--- config.mk ---
export PLATFORM = asap7
export DESIGN_NAME = relu_serializer
export DESIGN_NICKNAME = d
export VERILOG_FILES = /design/src/rtl/mnist_pkg.sv /design/src/rtl/relu_serializer.sv
export SDC_FILE = /design/constraint.sdc
export NUM_CORES = 1
export LEC_CHECK = 0
export ABC_AREA = 1
export BUFFER_PORTS_ARGS = -buffer_cell BUFx4_ASAP7_75t_R
export CORE_MARGIN = 0.75
export CORE_UTILIZATION = 25
export CORNER = TC
export DETAILED_ROUTE_END_ITERATION = 7
export PLACE_DENSITY = 0.44
export SYNTH_ARGS = -nofsm -noshare
export SYNTH_HDL_FRONTEND = slang
export SYNTH_SLANG_ARGS = --single-unit
--- constraint.sdc ---
# times in ps, capacitances in fF
create_clock -name clk -period 490 [get_ports clk]
set_input_delay 49 -clock clk [delete_from_list [all_inputs] [get_ports clk]]
set_output_delay 49 -clock clk [all_outputs]
set_load 2 [all_outputs]
--- src/rtl/mnist_pkg.sv ---
// Types and helpers shared by the linear/activation stages of the MNIST pipeline.
package mnist_pkg;

   localparam int DATA_WIDTH = 24;

   typedef enum logic {IDLE, STREAM} ser_state_t;

   function automatic logic signed [DATA_WIDTH-1:0] relu(input logic signed [DATA_WIDTH-1:0] x);
      return x[DATA_WIDTH-1] ? '0 : x;
   endfunction

endpackage

--- src/rtl/relu_serializer.sv ---
// Captures a parallel result vector, applies optional ReLU at capture and
// streams the elements out one per cycle, index 0 first.
module relu_serializer #(
   parameter int DATA_WIDTH = 24,
   parameter int NUM_NODES  = 20,
   parameter bit RELU_EN    = 1'b1
) (
   input  logic                  clk,
   input  logic                  rst,
   input  logic                  i_valid,
   input  logic [DATA_WIDTH-1:0] din [NUM_NODES],
   output logic [DATA_WIDTH-1:0] dout,
   output logic                  o_valid,
   output logic                  o_last,
   output logic                  o_busy,
   output logic                  o_overrun
);
   import mnist_pkg::*;

   localparam int IDX_W = $clog2(NUM_NODES);
   localparam logic [IDX_W-1:0] LAST_IDX = IDX_W'(NUM_NODES - 1);

   ser_state_t                    r_state;
   ser_state_t                    w_state_nxt;
   logic        [IDX_W-1:0]       r_idx;
   logic        [IDX_W-1:0]       w_idx_nxt;
   logic                          r_overrun;
   logic                          w_capture;
   logic                          w_drop;
   logic                          w_at_last;
   logic signed [DATA_WIDTH-1:0]  r_buf [NUM_NODES];
   logic signed [DATA_WIDTH-1:0]  w_cap [NUM_NODES];

   for (genvar g = 0; g < NUM_NODES; g++) begin : g_act
      assign w_cap[g] = RELU_EN ? relu(din[g]) : din[g];
   end

   assign w_at_last = (r_idx == LAST_IDX);

   always_comb begin
      w_state_nxt = r_state;
      w_idx_nxt   = r_idx;
      w_capture   = 1'b0;
      w_drop      = 1'b0;
      case (r_state)
         IDLE: begin
            if (i_valid) begin
               w_capture   = 1'b1;
               w_idx_nxt   = '0;
               w_state_nxt = STREAM;
            end
         end
         STREAM: begin
            if (w_at_last) begin
               // A vector arriving on the last output cycle chains without a bubble.
               w_idx_nxt = '0;
               if (i_valid) w_capture   = 1'b1;
               else         w_state_nxt = IDLE;
            end else begin
               w_idx_nxt = r_idx + 1'b1;
               w_drop    = i_valid;
            end
         end
         default: begin
            w_state_nxt = IDLE;
            w_idx_nxt   = '0;
         end
      endcase
   end

   always_ff @(posedge clk) begin
      if (rst) begin
         r_state   <= IDLE;
         r_idx     <= '0;
         r_overrun <= 1'b0;
      end else begin
         r_state   <= w_state_nxt;
         r_idx     <= w_idx_nxt;
         r_overrun <= w_drop;
      end
   end

   always_ff @(posedge clk) begin
      if (w_capture) r_buf <= w_cap;
   end

   assign o_busy    = (r_state == STREAM);
   assign o_valid   = o_busy;
   assign o_last    = o_busy && w_at_last;
   assign o_overrun = r_overrun;
   assign dout      = o_busy ? r_buf[r_idx] : '0;

endmodule

### Yosys cells after proc, flatten, opt, wreduce, memory -nomap -nowiden

Index checks and enable logic that the tools add are counted.

* mux-type cells: 12
* eq/ne operators: 2
* magnitude comparators: 1
* divide/modulo/power cells: 0
* $mul: 0
* $add $sub $neg: 1
* shifts and indexed selects: 0
* bitwise logic cells: 2
* reduce and logical (&&, ||, !) cells: 2

Operators by type and width (count)
* 24-bit binary-select mux with 5-bit select: 1
* 24-bit 2-to-1 mux: 3
* 5-bit 2-to-1 mux: 2
* 5-bit case mux with 2 select lines: 1
* 6-bit >= comparator (second input constant): 1
* 5-bit NOT with 6-bit output: 1
* 5-bit by 1-bit adder with 5-bit output (second input constant): 1
* 5-bit equality test (second input constant): 1
* 1-bit case mux with 2 select lines: 2
* 1-bit 2-to-1 mux: 3
* 3-bit OR reduction: 1
* 2-bit inequality test (second input constant): 1
* 1-bit logical AND: 1
* 1-bit NOT: 1

* memory bits (writable): 0
* register bits: 487
* output and inout port bits: 28
* word-level logic and storage cells: 63
* bits in read-only memories: 0
* memories kept: 0
* bits of input ports: 483
* bits in latches: 0

### Longest topological paths before layout

* depth in word-level cells: 5
* gate-level depth with buffers: 11
* gate-level depth less buffers: 8

### Worst setup path before layout

OpenSTA, ideal clock, no wires.

* path kind: register -> output
* from: register r_idx[1]
* to: output dout[0]
* slack: 182.8 ps
* data arrival time: 258.2 ps
* path buffers: 3
* required time: 441.0 ps
* cell stages (with the launch flop): 11
* cell sequence: DFFHQNx1 -> BUFx2 -> NOR2x1 -> BUFx2 -> BUFx2 -> NAND2x1 -> OAI21x1 -> OAI21x1 -> NAND2x1 -> OAI21x1 -> AOI21x1

* longest elaborated chain between the ends: 5

Ends and longest elaborated chain
* start, declared: RTL line relu_serializer.sv:25 `logic [IDX_W-1:0] r_idx;`
* start signal, assigned: RTL line relu_serializer.sv:78 `r_idx <= w_idx_nxt;`
* 5-bit NOT with 6-bit output (not written as such): RTL line relu_serializer.sv:91 `assign dout = o_busy ? r_buf[r_idx] : '0;`
* 24-bit binary-select mux with 5-bit select: RTL line relu_serializer.sv:91
* 24-bit 2-to-1 mux (not written as such) (2 in a row): RTL line relu_serializer.sv:91
* 24-bit 2-to-1 mux: RTL line relu_serializer.sv:91
* end, declared: RTL line relu_serializer.sv:12 `output logic [DATA_WIDTH-1:0] dout,`

Every way passes these cells. The select of a mux whose other input is x is not followed.

### Final worst setup path

* from: register r_idx[1]
* to: output dout[4]

Same word-level chain as after synthesis.

==> results.toml <==
[worst_setup_path]
cp_slowest_stage_delay_ps = 74
cpMostUsedCell = "BUFx6f"
r2r.worst_path.cells = 13
worstPathMaxFanout = 5
crit_path_end_kind = "output pin"
worst_path_max_delay_cell = "DFFHQNx3"
startpoint_type = "flip-flop"
cp_cell_sequence = "BUFx6f > BUFx6f > NOR2x2 > BUFx6f > BUFx6f > BUFx12f > NAND2x2 > OAI21x1 > OAI21x1 > NAND2x1 > OAI21x1 > AOI21x1 > BUFx6f"
arrival_ps = 443
path_class = "reg -> out"
cp.required_ps = 441

[sta]
final-hold-violation-count = 0
worst_pin_slew_ps = 200
fmax_mhz = 2030
period_share_pct = 101
fin_crit_ps = 492
setup_viol = 6
max_slew_margin_pct = 37.6
setup_ws_ps = -2.47
grt_setup_unrepaired = "yes"
fin_skew_ps = 14.3
slew_violations = 0

[layout]
drive_gt1_share_pct = 41.2
num-nets-final = 6057
finalNonFillerCells = 5964
antenna_cells = 0
fill_cells = 8229
synthToLayoutAreaGrowth_pct = 46.9

[route]
post_drt_wl_per_cell_um = 2.46
viasPerCell = 6.11
post-route-drc-count = 0
num_vias = 36400
first_iter_violations = 582
antenna_left = 0
routed_wl_um = 14700
dr.pass1.iters = 7

[pwr]
p_comb_share_pct = 29.8
p_sw_mw = 1.02
p_leak_nw = 549
irDropWorstVdd_uv = 2940
switching_share_pct = 30.1
clkPwrFrac_pct = 30.2
pwr-share-seq_pct = 40.0
powerDensity_nw_per_um2 = 5840
p_int_mw = 2.37

[place]
dp_hpwl_um = 10200
place.gp.congestion = 0.577
dp.cells = 4350
portBuffers = 509
place_ws_ps = 65.0

[floorplanning]
coreArea_sq_um = 1560
initial_utilization_pct = 25.2
die_h_um = 41.2
rows = 146
dieWidth_um = 41.2
io_pins = 511
die_area_sq_um = 1700

[clock_network]
clk_pin_slew_ps = 18
cts.htree.levels = 1
cts_buffers = 30
clock_latency_ps = 110
cts_tree = "done"
cts_root_buf = "BUFx8"
clkSinkCount = 467
clock_path_buffers = 3

[synth]
synth_warnings = 1
synth.area.top_cells = "DFFHQNx1 (35%), NAND2x1 (22%), OR3x1 (10%), INVx1 (8.9%), OAI21x1 (6.8%)"
synth.distinct_cells = 27
synth_seq_cells = 467
synth_top_area_share_pct = 34.5
yosysSeqAreaShare_pct = 34.5
synth_cells = 3667
syn-num-nets = 4150
synth_area_sq_um = 395
avgSynthCellArea_sq_um = 0.108
synth_area_leader_cell = "DFFHQNx1"

[worst_hold_path]
hp-class = "in -> reg"
hold_depth = 3

[global_routing]
grt_pass1_vias = 31400
grt_max_degree = 129
overflow = 0
grt_pass1_wl_um = 19800
grt_util_all_layers_pct = 9.66

[run]
maxCapViolations = 0

[run_status]
failed_checks = "negative setup slack"
outcome = "finished, violations left"
path summary, 6_finish.rpt:
kind | slack (ps) | start | end
setup / recovery | -2 | r_idx[1]$_SDFFE_PP0P_ | dout[4]
hold / removal | 3 | din[383] | r_buf[365]$_SDFFCE_PP0P_
setup reg to reg | 24 | r_idx[1]$_SDFFE_PP0P_ | r_buf[394]$_SDFFCE_PP0P_
hold reg to reg | 63 | r_buf[373]$_SDFFCE_PP0P_ | r_buf[373]$_SDFFCE_PP0P_
timing repair:
action / in CTS / in global routing
gates resized for setup: 69 / 90
hold buffers: 889 / 626
endpoints found under the setup margin: 23 / 23
hold endpoints to repair: 467 / 232
cloned: 9 / 13
pin swaps: 24 / 108
setup buffers: 12 / 8
routing by layer:
layer	track usage, %	routed length (um)
M7	0	0
M6	0	0
M5	1.68	394
M4	2.49	985
M3	19.0	6920
M2	23.7	6360
sequential cells by signal (all words and copies together), names as in the netlist:
| register | count |
|---|---|
| r_buf | 460 |
| r_idx | 5 |
| o_busy | 1 |
| o_overrun | 1 |
logic make-up (layout without fill, tap and decap cells):
group / count (synthesis) / count (layout) / share of synthesized area [%]
simple gates: 1582 / 1582 / 35.3
buf+inv: 1049 / 2980 / 14.5
compound gates: 567 / 567 / 15.6
flops: 467 / 467 / 34.5
other cells: 1 / 1 / 0.0111
xor+xnor: 1 / 1 / 0.0406
critical path: cells and delay by family, from the launching register on:
family,cells,cell delay [ps]
buffers and inverters,6,130
flip-flops,1,74
AO/OA/AOI/OAI,4,69
AND/OR/NAND/NOR,3,50
cells in the mapped netlist:
cell type  number
AND2x2         37
AND3x1          5
AND4x1          1
AO21x1        145
AO21x2          1
AO22x1         23
AO32x1          1
AOI21x1       118
BUFx12f         5
BUFx2         158
BUFx3          39
BUFx4           4
BUFx4f          8
BUFx6f         31
DFFHQNx1      467
INVx1         803
INVx2           1
NAND2x1       989
NAND2x2         1
NOR2x1         74
NOR3x1         14
OA211x2         1
OA21x2         48
OAI21x1       230
OR3x1         461
TIELOx1         1
XOR2x2          1
area by class of cell:
cell class              count  area, sq um  share of cell area (%)
tie cells                   1       0.0437                 0.00754
inverters                 804         35.3                    6.09
clock inverters            10         1.69                   0.292
well taps                 366         10.7                    1.84
multi-input cells        2150          204                    35.1
repair buffers           2120          180                    31.0
clock buffers              46         12.6                    2.18
flip-flops and latches    467          136                    23.5
power by group through the flow:
stage               logic (mW)  registers, mW  clock network, mW
floorplan                0.569           1.39                  0
global placement         0.765           1.40                  0
detailed placement       0.764           1.40                  0
CTS                      0.911           1.36               1.04
global route              1.06           1.36               1.07
finish                    1.01           1.36               1.02
cell usage in the layout, fill, tap and decap left out, types with 35 or more instances in the layout:
cell type,synthesis,routed
OAI21x1,230,230
AOI21x1,118,118
OA21x2,48,48
OR3x1,461,461
NAND2x1,989,963
BUFx16f,0,35
BUFx2,158,1518
BUFx4,4,489
NOR2x1,74,69
INVx1,803,801
DFFHQNx1,467,464
AO21x1,145,145
stage by stage:
stage	hold WS [ps]	util (%)	area (sq um)	TNS (ps)	power (mW)
after floorplan	58.0	-	395	0	1.96
after global placement	62.8	28.2	442	0	2.16
after detailed placement	62.7	28.2	442	0	2.16
after CTS	-28.1	33.6	526	-8.16	3.31
after global routing	-0.334	37.1	580	-379	3.49
final	3.01	37.1	580	-8.86	3.39
Power figures use the tool's default switching activity.
